`src/rtl/cc_datapath_pkg.sv`:
```
// Shared datapath constants and scratchpad writer state encoding.
// Common to cc_scratchpad_writer and its decoder.
package cc_datapath_pkg;

    localparam int DATAWIDTH_BUS = 32;
    localparam int DATAWIDTH_SCRATCHPAD_DIRECTION = 5;
    localparam int DATAWIDTH_MIR_DIRECTION = 6;
    localparam int NUM_REGS = 16;
    localparam int R0_INDEX = 0;
    localparam int CLEAR_IDX_WIDTH = 4;

    localparam int DEST_WIDTH =
        (DATAWIDTH_MIR_DIRECTION > DATAWIDTH_SCRATCHPAD_DIRECTION)
        ? DATAWIDTH_MIR_DIRECTION
        : DATAWIDTH_SCRATCHPAD_DIRECTION;

    typedef enum logic {
        IDLE  = 1'b0,
        CLEAR = 1'b1
    } spwState_t;

endpackage

```
`src/rtl/cc_spw_decoder.sv`:
```
// Destination decoder: selects scratchpad or MIR address and
// produces a one-hot load enable (r0 never loaded) plus range flag.
module cc_spw_decoder
    import cc_datapath_pkg::*;
(
    input  logic                                      select,
    input  logic [DATAWIDTH_SCRATCHPAD_DIRECTION-1:0] scratchpadSel,
    input  logic [DATAWIDTH_MIR_DIRECTION-1:0]        mirSel,
    input  logic                                      valid,
    output logic [NUM_REGS-1:0]                       loadEn,
    output logic                                      outOfRange
);

    logic [DEST_WIDTH-1:0] dest;

    always_comb begin
        dest = select ? DEST_WIDTH'(mirSel)
                      : DEST_WIDTH'(scratchpadSel);
        outOfRange = valid && (dest >= DEST_WIDTH'(NUM_REGS));
        loadEn = '0;
        for (int k = R0_INDEX + 1; k < NUM_REGS; k++) begin
            loadEn[k] = valid && (dest == DEST_WIDTH'(k));
        end
    end

endmodule

```
`src/rtl/cc_scratchpad_writer.sv`:
```
// Scratchpad write side: register bank, write handshake, sequenced clear.
// Optional CC_SPW_WRITE_FORWARD_EN forwards accepted writes onto the bus.
module cc_scratchpad_writer
    import cc_datapath_pkg::*;
(
    input  logic                                      CC_SPW_CLOCK_50,
    input  logic                                      CC_SPW_RESET_InHigh,
    input  logic [DATAWIDTH_BUS-1:0]                  CC_SPW_WrData_InBus,
    input  logic                                      CC_SPW_WrValid_In,
    output logic                                      CC_SPW_WrReady_Out,
    input  logic                                      CC_SPW_Select_In,
    input  logic [DATAWIDTH_SCRATCHPAD_DIRECTION-1:0] CC_SPW_ScratchpadSelection_InBus,
    input  logic [DATAWIDTH_MIR_DIRECTION-1:0]        CC_SPW_MIRSelection_InBus,
    input  logic                                      CC_SPW_Clear_In,
    output logic [NUM_REGS*DATAWIDTH_BUS-1:0]         CC_SPW_Regs_OutBus,
    output logic                                      CC_SPW_Busy_Out,
    output logic                                      CC_SPW_WrError_Out
);

    logic [DATAWIDTH_BUS-1:0]   regBank [NUM_REGS];
    spwState_t                  state;
    spwState_t                  stateNext;
    logic [CLEAR_IDX_WIDTH-1:0] clearIdx;
    logic [CLEAR_IDX_WIDTH-1:0] clearIdxNext;
    logic                       wrError;
    logic                       wrAccept;
    logic [NUM_REGS-1:0]        loadEn;
    logic                       outOfRange;

    assign wrAccept = CC_SPW_WrValid_In && (state == IDLE);

    cc_spw_decoder uDecoder (
        .select        (CC_SPW_Select_In),
        .scratchpadSel (CC_SPW_ScratchpadSelection_InBus),
        .mirSel        (CC_SPW_MIRSelection_InBus),
        .valid         (wrAccept),
        .loadEn        (loadEn),
        .outOfRange    (outOfRange)
    );

    always_comb begin
        stateNext = state;
        clearIdxNext = clearIdx;
        unique case (state)
            IDLE: begin
                if (CC_SPW_Clear_In) begin
                    stateNext = CLEAR;
                    clearIdxNext = '0;
                end
            end
            CLEAR: begin
                // Index wraps back to 0 as the last register is cleared.
                clearIdxNext = clearIdx + 1'b1;
                if (clearIdx == CLEAR_IDX_WIDTH'(NUM_REGS - 1)) begin
                    stateNext = IDLE;
                end
            end
            default: begin
                stateNext = IDLE;
                clearIdxNext = '0;
            end
        endcase
    end

    always_ff @(posedge CC_SPW_CLOCK_50) begin
        if (CC_SPW_RESET_InHigh) begin
            state <= IDLE;
            clearIdx <= '0;
            wrError <= 1'b0;
        end else begin
            state <= stateNext;
            clearIdx <= clearIdxNext;
            wrError <= wrAccept && outOfRange;
        end
    end

    always_ff @(posedge CC_SPW_CLOCK_50) begin
        for (int k = 0; k < NUM_REGS; k++) begin
            if (CC_SPW_RESET_InHigh) begin
                regBank[k] <= '0;
            end else if ((state == CLEAR) &&
                         (clearIdx == CLEAR_IDX_WIDTH'(k))) begin
                regBank[k] <= '0;
            end else if (loadEn[k]) begin
                regBank[k] <= CC_SPW_WrData_InBus;
            end
        end
    end

    for (genvar k = 0; k < NUM_REGS; k++) begin : gRegsOut
`ifdef CC_SPW_WRITE_FORWARD_EN
        assign CC_SPW_Regs_OutBus[k*DATAWIDTH_BUS +: DATAWIDTH_BUS] =
            loadEn[k] ? CC_SPW_WrData_InBus : regBank[k];
`else
        assign CC_SPW_Regs_OutBus[k*DATAWIDTH_BUS +: DATAWIDTH_BUS] =
            regBank[k];
`endif
    end

    assign CC_SPW_WrReady_Out = (state == IDLE);
    assign CC_SPW_Busy_Out = (state == CLEAR);
    assign CC_SPW_WrError_Out = wrError;

endmodule

```
`config.mk`:
```
export PLATFORM = asap7
export DESIGN_NAME = cc_scratchpad_writer
export DESIGN_NICKNAME = d
export VERILOG_FILES = /design/src/rtl/cc_datapath_pkg.sv /design/src/rtl/cc_spw_decoder.sv /design/src/rtl/cc_scratchpad_writer.sv
export SDC_FILE = /design/constraint.sdc
export NUM_CORES = 1
export LEC_CHECK = 0
export CAP_MARGIN = 15
export CORE_UTILIZATION = 50
export CORNER = BC
export CTS_CLUSTER_DIAMETER = 40
export DETAILED_ROUTE_END_ITERATION = 6
export DONT_BUFFER_PORTS = 1
export GPL_ROUTABILITY_DRIVEN = 0
export GPL_TIMING_DRIVEN = 0
export PLACE_DENSITY = 0.68
export SLEW_MARGIN = 20
export SYNTH_ARGS = -nofsm -noshare
export SYNTH_HDL_FRONTEND = slang
export SYNTH_HIERARCHICAL = 1
export SYNTH_MINIMUM_KEEP_SIZE = 0
export SYNTH_SLANG_ARGS = --single-unit
```
`constraint.sdc`:
```
# times in ps, capacitances in fF
create_clock -name CC_SPW_CLOCK_50 -period 451 [get_ports CC_SPW_CLOCK_50]
set_clock_uncertainty 5 [all_clocks]
set_input_delay 90.2 -clock CC_SPW_CLOCK_50 [delete_from_list [all_inputs] [get_ports CC_SPW_CLOCK_50]]
set_output_delay 90.2 -clock CC_SPW_CLOCK_50 [all_outputs]
set_load 10 [all_outputs]
```
`asap7_excerpts/config.mk`:
```
# Some lines of asap7/config.mk
# A value set with ?= is a default, which the design's own settings replace.
export DONT_USE_CELLS          = *x1p*_ASAP7* *xp*_ASAP7*
export DONT_USE_CELLS          += SDF* ICG*
export IO_PLACER_H             ?= M4
export IO_PLACER_V             ?= M5
export MIN_ROUTING_LAYER       ?= M2
export MIN_CLK_ROUTING_LAYER   ?= M4
export MAX_ROUTING_LAYER       ?= M7
```
`asap7_excerpts/tech.lef`:
```
# Some lines of asap7/lef/asap7_tech_1x_201209.lef
LAYER M1
  TYPE ROUTING ;
  DIRECTION VERTICAL ;
  PITCH 0.036 ;
  WIDTH 0.018 ;
END M1
LAYER M2
  TYPE ROUTING ;
  DIRECTION HORIZONTAL ;
  WIDTH 0.018 ;
  PITCH 0.045 0.036 ;
END M2
LAYER M3
  TYPE ROUTING ;
  DIRECTION VERTICAL ;
  PITCH 0.036 ;
  WIDTH 0.018 ;
END M3
LAYER M4
  TYPE ROUTING ;
  DIRECTION HORIZONTAL ;
  PITCH 0.048 ;
  WIDTH 0.024 ;
END M4
LAYER M5
  TYPE ROUTING ;
  DIRECTION VERTICAL ;
  PITCH 0.048 ;
  WIDTH 0.024 ;
END M5
LAYER M6
  TYPE ROUTING ;
  DIRECTION HORIZONTAL ;
  PITCH 0.064 ;
  WIDTH 0.032 ;
END M6
LAYER M7
  TYPE ROUTING ;
  DIRECTION VERTICAL ;
  PITCH 0.064 ;
  WIDTH 0.032 ;
  TYPE ROUTING ;
  DIRECTION VERTICAL ;
END M7
# Some lines of asap7/lef/asap7sc7p5t_28_R_1x_220121a.lef
SITE asap7sc7p5t
  CLASS CORE ;
  SIZE 0.054 BY 0.270 ;
END asap7sc7p5t
```
`asap7_excerpts/setRC.tcl`:
```
# Some lines of asap7/setRC.tcl
# Resistance in kohm and capacitance in fF, per um of wire. Final timing uses extracted values instead.
set_layer_rc -layer M2 -resistance 4.62311E-02 -capacitance 1.84542E-01
set_layer_rc -layer M3 -resistance 3.63251E-02 -capacitance 1.53955E-01
set_layer_rc -layer M4 -resistance 2.03083E-02 -capacitance 1.89434E-01
set_layer_rc -layer M5 -resistance 1.93005E-02 -capacitance 1.71593E-01
set_layer_rc -layer M6 -resistance 1.18619E-02 -capacitance 1.76146E-01
set_layer_rc -layer M7 -resistance 1.25311E-02 -capacitance 1.47030E-01
set_wire_rc -signal -resistance 3.23151E-02 -capacitance 1.73323E-01
set_wire_rc -clock -resistance 5.13971E-02 -capacitance 1.44549E-01
```
`asap7_excerpts/cells.lib`:
```
/* Parts of the Liberty data used for synthesis and timing (excerpt, values as in the source). It
   holds, for a selection of cell families, the type with the most total area after synthesis of the
   first run. It also covers part of the worst setup path after layout of the first run. Some of
   that path's arcs have their delay table, with only the index points near the path's slews and
   loads. Units and nominal conditions, the same in each file, are given once. Everything else is
   left out. */
/* asap7/lib/NLDM/asap7sc7p5t_INVBUF_RVT_FF_nldm_220122.lib.gz */
library (asap7sc7p5t_INVBUF_RVT_FF_nldm_211120) {
  delay_model : table_lookup;
  capacitive_load_unit (1,ff);
  leakage_power_unit : "1pW";
  time_unit : "1ps";
  voltage_unit : "1V";
  nom_temperature : 0;
  nom_voltage : 0.77;
  operating_conditions (PVT_0P77V_0C) {
    process : 1;
    temperature : 0;
    voltage : 0.77;
  }
  lu_table_template (delay_template_7x7_x1) {
    variable_1 : input_net_transition;
    variable_2 : total_output_net_capacitance;
  }
  cell (BUFx3_ASAP7_75t_R) {
    area : 0.08748;
    pin (Y) {
      direction : output;
      function : "A";
      timing () {
        related_pin : "A";
        timing_sense : positive_unate;
        timing_type : combinational;
        cell_fall (delay_template_7x7_x1) {
          index_1 ("10, 20");
          index_2 ("5.76, 11.52, 23.04");
          values ( \
            "18.1104, 22.91, 31.9999", \
            "21.196, 26.0084, 35.091" \
          );
        }
      }
    }
    pin (A) {
      direction : input;
      capacitance : 0.693513;
      rise_capacitance : 0.693366;
      fall_capacitance : 0.693513;
    }
  }
  cell (BUFx6f_ASAP7_75t_R) {
    area : 0.1458;
    pin (Y) {
      direction : output;
      function : "A";
      timing () {
        related_pin : "A";
        timing_sense : positive_unate;
        timing_type : combinational;
        cell_fall (delay_template_7x7_x1) {
          index_1 ("20, 40, 80, 160");
          index_2 ("5.76, 11.52");
          values ( \
            "18.0847, 20.795", \
            "22.59, 25.426", \
            "28.9333, 31.9833", \
            "37.8226, 41.1084" \
          );
        }
      }
    }
    pin (A) {
      direction : input;
      capacitance : 1.33316;
      rise_capacitance : 1.33316;
      fall_capacitance : 1.32962;
    }
  }
  cell (INVx1_ASAP7_75t_R) {
    area : 0.04374;
    pin (Y) {
      direction : output;
      function : "!A";
      timing () {
        related_pin : "A";
        timing_sense : negative_unate;
        timing_type : combinational;
        cell_rise (delay_template_7x7_x1) {
          index_1 ("10, 20, 40");
          index_2 ("11.52, 23.04, 46.08");
          values ( \
            "35.2695, 65.3812, 125.717", \
            "38.7117, 68.7532, 129.057", \
            "45.8807, 76.0423, 136.01" \
          );
        }
      }
    }
    pin (A) {
      direction : input;
      capacitance : 0.683716;
      rise_capacitance : 0.683678;
      fall_capacitance : 0.683716;
    }
  }
}
/* asap7/lib/NLDM/asap7sc7p5t_SIMPLE_RVT_FF_nldm_211120.lib.gz */
library (asap7sc7p5t_SIMPLE_RVT_FF_nldm_250407) {
  cell (AND3x1_ASAP7_75t_R) {
    area : 0.08748;
    cell_leakage_power : 64.4823;
    leakage_power () {
      value : 64.4823;
    }
    pin (Y) {
      direction : output;
      function : "(A * B * C)";
    }
    pin (A) {
      direction : input;
      capacitance : 0.653322;
      rise_capacitance : 0.652422;
      fall_capacitance : 0.653322;
    }
    pin (B) {
      direction : input;
      capacitance : 0.612447;
      rise_capacitance : 0.612447;
      fall_capacitance : 0.601276;
    }
    pin (C) {
      direction : input;
      capacitance : 0.645417;
      rise_capacitance : 0.645417;
      fall_capacitance : 0.633478;
    }
  }
  cell (NOR2x1_ASAP7_75t_R) {
    area : 0.08748;
    cell_leakage_power : 45.8729;
    leakage_power () {
      value : 45.8729;
    }
    pin (Y) {
      direction : output;
      function : "(!A * !B)";
    }
    pin (A) {
      direction : input;
      capacitance : 1.08944;
      rise_capacitance : 1.05275;
      fall_capacitance : 1.08944;
    }
    pin (B) {
      direction : input;
      capacitance : 1.10419;
      rise_capacitance : 1.10419;
      fall_capacitance : 1.10223;
    }
  }
}
/* asap7/lib/NLDM/asap7sc7p5t_SEQ_RVT_FF_nldm_220123.lib */
library (asap7sc7p5t_SEQ_RVT_FF_nldm_220123) {
  lu_table_template (delay_template_7x7) {
    variable_1 : input_net_transition;
    variable_2 : total_output_net_capacitance;
  }
  cell (DFFHQNx1_ASAP7_75t_R) {
    area : 0.2916;
    leakage_power () {
      value : 150.698;
    }
    pin (QN) {
      direction : output;
      function : "IQN";
      timing () {
        related_pin : "CLK";
        timing_sense : non_unate;
        timing_type : rising_edge;
        cell_fall (delay_template_7x7) {
          index_1 ("10, 20");
          index_2 ("11.52, 23.04, 46.08");
          values ( \
            "66.7169, 93.9906, 147.409", \
            "69.46, 96.7046, 150.123" \
          );
        }
      }
    }
    pin (CLK) {
      direction : input;
      capacitance : 0.52201;
      rise_capacitance : 0.517449;
      fall_capacitance : 0.52201;
    }
    pin (D) {
      direction : input;
      capacitance : 0.62135;
      rise_capacitance : 0.62135;
      fall_capacitance : 0.619256;
    }
    ff (IQN,IQNN) {
      clocked_on : "CLK";
      next_state : "!D";
    }
  }
}
```
# Cells and area after synthesis of the first run, for the excerpt's cell types
# synth_cells_by_type
cell	n	total_area_um2
DFFHQNx1	518	151.049
NOR2x1	324	28.344
AND3x1	322	28.169
INVx1	556	24.319
BUFx3	36	3.149
BUFx6f	7	1.021
other types (21)	964	88.617
total	2727	324.667

# Slew, load and delay along the final worst setup path of the first run
# Extracted parasitics: loads include the wires, and delays are computed at the effective capacitance, not at the whole load.
# layout_launch
path_kind	register to output
launch_clock_arrival_ps	72.6
# layout_arcs
cell	arc	edge_in_out	input_wire_delay_ps	in_slew_ps	fanout	output_load_fF	arc_delay_ps
DFFHQNx1	CLK -> QN	rise -> fall	0.0	14.7	2	13.05	69.8
BUFx6f	A -> Y	fall -> fall	0.4	77.6	9	6.33	28.6
BUFx3	A -> Y	fall -> fall	0.9	11.9	10	10.22	22.0
INVx1	A -> Y	fall -> rise	0.9	21.5	4	13.87	42.2
# layout_path_end
t_arrival_ps	243.5
t_required_ps	355.8
path_slack_ps	112.3

==> results.cfg, run 1 <==
[status]
status = finished, final reports clean

[pwr]
p_leak_uw = 0.228
power_uw = 3260
ir_drop_v = 0.00383
p_per_area_nw_per_um2 = 9520

[placement]
place_inst = 2963
place_area_um2 = 332
dp_hpwl_mm = 7.21
io_buffers = 0

[cells_and_area]
final_common_cell = INVx1
stdcell_area_um2 = 343
n_antenna_cell = 0
layout-drive-gt1-share_pct = 18.4
final_cells = 3011
final_nets = 2804
final_cell_mix = 556 x INVx1, 518 x DFFHQNx1, 324 x NOR2x1
area_delta_synth_final_pct = 5.55

[logic_synthesis]
ys_seq_area_share_pct = 46.5
syn-mean-instance-area_um2 = 0.119
ys_types = 27
syn-instance-count = 2727
syn_area_um2 = 325
syn_nets = 2775
ys_ff_latch = 518
yosysWarningCount = 33

[global_route]
grt_pass1_wl_mm = 13.2
grt-ovfl-total = 0
track_usage_pct = 14.1
grt_pass1_vias = 20790
grt_max_degree = 25

[sta]
min_period_ps = 339
hold_violations = 0
clock.fmax_ghz = 2.95
slew-limit-headroom_pct = 71.4
whs_ps = 15.0
tightest_slew_ps = 91.6
period_share_pct = 75.1
fin_setup_tns_ps = 0
rsz0062_at_grt = false
maxSlewViolCount = 0
setup_viol_count_final = 0

[critical_path]
timing.rr.start = CC_SPW_Busy_Out
path_cells = BUFx6f -> BUFx3 -> INVx1
worstPathRequired_ps = 356
crit_path_end_kind = primary output
crit_arrival_ps = 244
reg2reg_to = regBank[0][173]
r2r_cells = 10
crit_cells = 3
cp_slowest_stage_delay_ps = 70
r2r_setup_slack_ps = 118
endpoint = CC_SPW_Busy_Out
cp_top_family = buffers and inverters
crit_start = CC_SPW_Busy_Out
crit_buf_inv = 3
worstPathMaxFanout = 10
cp_slowest_cell = DFFHQNx1
critical_path_class = reg2out
critPathLaunchType = register

[clocking]
htree_levels = 1
cts_tree = built
cts_hold_buffers = 0
cts_setup_buffers = 0
clock_latency_ps = 75
clkSinkCount = 518
clockBufferDepth = 3
cts_inserted_buffers = 27
cts-root-buf = BUFx8
cts.clk_slew.worst_paths_ps = 15
cts_resized = 0

[detailed_routing]
drcViolationCount = 0
dr.pass1.iters = 5
viasPerCell = 7.84
num_vias = 23620
drt_wl_total_mm = 9.38
drt_iter0_markers = 545
wire_per_inst_um = 3.11
ant_nets = 0

[min_path]
hold_path.class = in2reg
hp-start = CC_SPW_Clear_In

[floorplan]
initial_core_util_pct = 50.3
pin_count = 563
fp.dieArea_um2 = 755
rows = 94
die_width_um = 27.5
core-area_um2 = 646
die_h_um = 27.5

[job]
max-cap-violations = 0
[worst min path at each step]
stage	end	cells after the start
final	CC_SPW_Busy_Out	1
after global routing	CC_SPW_Busy_Out	1
after CTS	CC_SPW_Busy_Out	1
after detailed placement	clearIdx[1]	2
after global placement	clearIdx[1]	2
after floorplan	clearIdx[1]	2
[routing by layer]
metal / wire length [um] / vias up / track usage (%)
M2: 3460 / 12718 / 32.4
M4: 1220 / 388 / 5.69
M1: - / 8585 / -
M7: 0 / - / 0
M6: 0 / 0 / 0
M3: 4350 / 1925 / 28.1
M5: 348 / 4 / 2.87
[sequential cells by signal, summed over array words and instances, names as in the netlist]
signal,flops
regBank,512
CC_SPW_Busy_Out,1
clearIdx,4
CC_SPW_WrError_Out,1
[cell families (layout without fill, tap and decap cells)]
| group | after synthesis | in the layout | share of synthesized area, % |
|---|---|---|---|
| AND/OR/NAND/NOR | 878 | 878 | 23.8 |
| other | 1 | 1 | 0.0135 |
| AO/OA/AOI/OAI | 535 | 535 | 16.5 |
| flip-flops | 518 | 518 | 46.5 |
| buffers and inverters | 795 | 843 | 13.2 |
[power breakdown]
group	leakage, uW	switching (uW)	internal, uW
combinational	0.133	178	57.6
sequential	0.0854	11.1	1750
clock	0.0105	616	648
total	0.228	805	2460
[stage by stage]
step	worst slack, ps	util [%]
2_1_floorplan	160	-
3_3_place_gp	127	51.4
3_5_place_dp	124	51.4
4_1_cts	111	53.1
5_1_grt	105	53.1
6_report	112	53.1
[area by class of cell]
cell class | count | area, um^2
Buffer | 236 | 18.2
Clock buffer | 43 | 10.5
Clock inverter | 5 | 0.612
Fill cell | 3488 | 303
Inverter | 559 | 24.5
Multi-Input combinational cell | 1413 | 131
Sequential cell | 518 | 151
Tap cell | 236 | 6.88
Tie cell | 1 | 0.0437
[Yosys cell counts]
master	n	area, um^2
OR3x1	3	0.262
TIELOx1	1	0.0437
OAI21x1	1	0.117
NOR2x1	324	28.3
OR5x1	4	0.467
OA31x2	4	0.875
AOI211x1	1	0.175
BUFx6f	7	1.02
AO32x1	6	0.700
INVx1	556	24.3
NAND2x1	193	16.9
AND4x1	7	0.714
OR2x2	3	0.262
AND3x1	322	28.2
AND4x2	8	0.933
INVx2	3	0.175
BUFx3	36	3.15
NOR2x2	1	0.146
AO21x2	1	0.102
OA21x2	7	0.714
AOI21x1	2	0.233
AND2x2	6	0.525
OA211x2	193	22.5
DFFHQNx1	518	151
AO21x1	320	28.0
OR4x1	7	0.714
BUFx2	193	14.1
(Power assumes the default switching activity.)
==> inputs of run 2 (changes only) <==
--- a/config.mk
+++ b/config.mk
@@ -5,6 +5,7 @@
 export SDC_FILE = /design/constraint.sdc
 export NUM_CORES = 1
 export LEC_CHECK = 0
+export ABC_AREA = 1
 export CAP_MARGIN = 15
 export CORE_UTILIZATION = 50
 export CORNER = BC
==> constraint.sdc (replaced) <==
# times in ps, capacitances in fF
create_clock -name CC_SPW_CLOCK_50 -period 340 [get_ports CC_SPW_CLOCK_50]
set_clock_uncertainty 5 [all_clocks]
set_input_delay 68 -clock CC_SPW_CLOCK_50 [delete_from_list [all_inputs] [get_ports CC_SPW_CLOCK_50]]
set_output_delay 68 -clock CC_SPW_CLOCK_50 [all_outputs]
set_load 10 [all_outputs]
==> results.cfg, run 2 <==
[logic_synthesis]
ys_ff_latch = 518
syn-instance-count = 2807
synth-adder-area-share_pct = 0
synth_comb_area_leader = simple AND/OR/NAND/NOR gates
syn_area_um2 = 419
synth-compound-area-share_pct = 5.46
synth.top_cells.by_area = DFFHQNx1 36%, NAND3x1 32%, NAND2x2 7.8%
syn-mean-instance-area_um2 = 0.149
yosysWarningCount = 33
synth_flop_cell = DFFHQNx1
synth.most_common_cell = NAND3x1
ys_async_sr_fraction_pct = 0
syn_nets = 2855
synth-simple-area-share_pct = 43.8
synth_common_cells = 832 x NAND3x1, 573 x INVx1, 518 x DFFHQNx1, 225 x NAND2x2, 152 x NAND2x1
synth_top_area_share_pct = 36.0
ys_types = 32
synth_xor_area_share_pct = 0
synth_top_area_cell = DFFHQNx1
ys_seq_area_share_pct = 36.0

[global_route]
grt-ovfl-total = 0
track_usage_pct = 12.0
grt_pass1_wl_mm = 14.1
grt_max_degree = 25
grt_pass1_vias = 22043

[floorplan]
rows = 106
die_h_um = 31.0
fp.dieArea_um2 = 958
die_width_um = 31.0
pin_count = 563
core-area_um2 = 827
initial_core_util_pct = 50.7

[cells_and_area]
largest_register_ffs = 512
multi_input_area_um2 = 206
final_nets = 2908
n_antenna_cell = 0
layout-drive-gt1-share_pct = 20.4
final_cells = 3149
seqCellArea_um2 = 151
area_delta_synth_final_pct = 5.66
final_common_cell = NAND3x1
final_cell_mix = 832 x NAND3x1, 573 x INVx1, 517 x DFFHQNx1
regMostFlops = regBank
final_util_pct = 53.6
stdcell_area_um2 = 443
nFillCells = 3898
reg.largest.list = regBank: 512 flops, clearIdx: 4 flops

[critical_path]
r2r_setup_slack_ps = 5
crit_path_end_kind = register
reg2reg_to = regBank[0][156]
crit_arrival_ps = 395
cp_slowest_cell = DFFHQNx2
r2r_cells = 10
cp_top_family = buffers and inverters
critical_path_class = reg2reg
crit_buf_inv = 4
cp_slowest_stage_delay_ps = 74
worstPathRequired_ps = 400
critPathLaunchType = register
worstPathMaxFanout = 10
crit_start = CC_SPW_Busy_Out
path_cells = AND2x2 -> INVx1 -> AOI21x1 -> NAND2x1 -> NOR2x1 -> BUFx2 -> INVx1 -> BUFx2 -> NAND3x1 -> NAND2x2
timing.rr.start = CC_SPW_Busy_Out

[sta]
hold_violations = 0
period_share_pct = 98.4
setup_viol_count_final = 0
fin_setup_tns_ps = 0
tightest_slew_ps = 91.1
maxSlewViolCount = 0
whs_ps = 5.29
min_period_ps = 335
slew-limit-headroom_pct = 71.5
rsz0062_at_grt = true
clock.fmax_ghz = 2.99

[detailed_routing]
drcViolationCount = 0
drt_wl_total_mm = 9.88
m4_length_mm = 1.38
dr.pass1.iters = 6
num_vias = 22865
wl_m3_mm = 4.84
drt_iter0_markers = 438
viasPerCell = 7.26
ant_nets = 0
wire_per_inst_um = 3.14
m2_length_mm = 3.23

[pwr]
ir_drop_v = 0.00604
p_leak_uw = 0.283
p_per_area_nw_per_um2 = 11100

[placement]
io_buffers = 0
dp_hpwl_mm = 8.04
place_area_um2 = 427
place_inst = 3073

[clocking]
clock_latency_ps = 82
htree_levels = 1
cts.clk_slew.worst_paths_ps = 18
cts_tree = built
clockBufferDepth = 3
clkSinkCount = 518
cts_inserted_buffers = 29
cts-root-buf = BUFx8
cts_setup_buffers = 0

[min_path]
hold_path.class = in2reg
hold_path_end = regBank[0][81]
hp-start = CC_SPW_WrData_InBus[17]
hold_path_depth = 3

[status]
status = finished, final reports clean

[job]
max-cap-violations = 0
## run 2: changes by cell type after synthesis, sizes merged, moves of 131 or more
cell,change
AND3,-320
OA211,-193
NAND3,+832
AO21,-316
OAI21,+131
NAND2,+184
NOR2,-293
## run 2: worst register-to-register path, delay by kind of cell (launching register included)
kind            cells  stage delay [ps]
buf+inv             4              115
simple gates        5              109
flops               1               74
compound gates      1               16
## run 2: metrics by stage
| step | worst slack (ps) | total power [uW] |
|---|---|---|
| after floorplan | 38.8 | 2900 |
| after global placement | -7.59 | 2960 |
| after detailed placement | -7.87 | 2960 |
| after CTS | 10.0 | 4920 |
| after global routing | -0.0582 | 4990 |
| final | 5.45 | 4910 |
## run 2: timing repair
item	CTS	global route
cloned	0	0
hold buffers	22	0
endpoints found under the hold margin	22	0
setup endpoints to repair	105	37
resized for setup	1	6
## run 2: where the power goes
group	total, uW	switching (uW)	internal, uW	leakage, uW
registers	2330	8.45	2320	0.0854
logic	557	401	155	0.184
clock network	2020	878	1140	0.0139
## run 2: cells by family (layout without fill, tap and decap cells)
family                 after synthesis  in the layout
AND/OR/NAND/NOR                   1250           1250
other                                1              1
buffers and inverters              849            925
flip-flops                         518            518
AO/OA/AOI/OAI                      189            189
## run 2: area by class of cell
| type | count | share of cell area (%) |
|---|---|---|
| Tie cell | 1 | 0.00988 |
| Timing Repair Buffer | 22 | 0.362 |
| Multi-Input combinational cell | 1439 | 46.6 |
| Buffer | 273 | 8.22 |
| Tap cell | 266 | 1.75 |
| Inverter | 576 | 5.72 |
| Clock inverter | 7 | 0.201 |
| Sequential cell | 518 | 34.1 |
| Clock buffer | 47 | 3.02 |
## run 2: worst max path at each step
stage                       to  slack, ps  cells past startpoint
2_1_floorplan   regBank[0][47]         39                     10
6_report       regBank[0][156]          5                     10
5_1_grt         regBank[1][50]      -0.06                     10
3_3_place_gp    regBank[0][51]         -8                     10
3_5_place_dp    regBank[0][51]         -8                     10
4_1_cts         regBank[0][56]         10                     10
## run 2: layer usage
metal	share of wire, %	up-vias	track usage, %
M6	0	0	0
M4	14	345	8.09
M5	4.3	6	2.83
M2	33	12585	22.5
M7	0	-	0
M1	-	8754	-
M3	49	1175	25.3
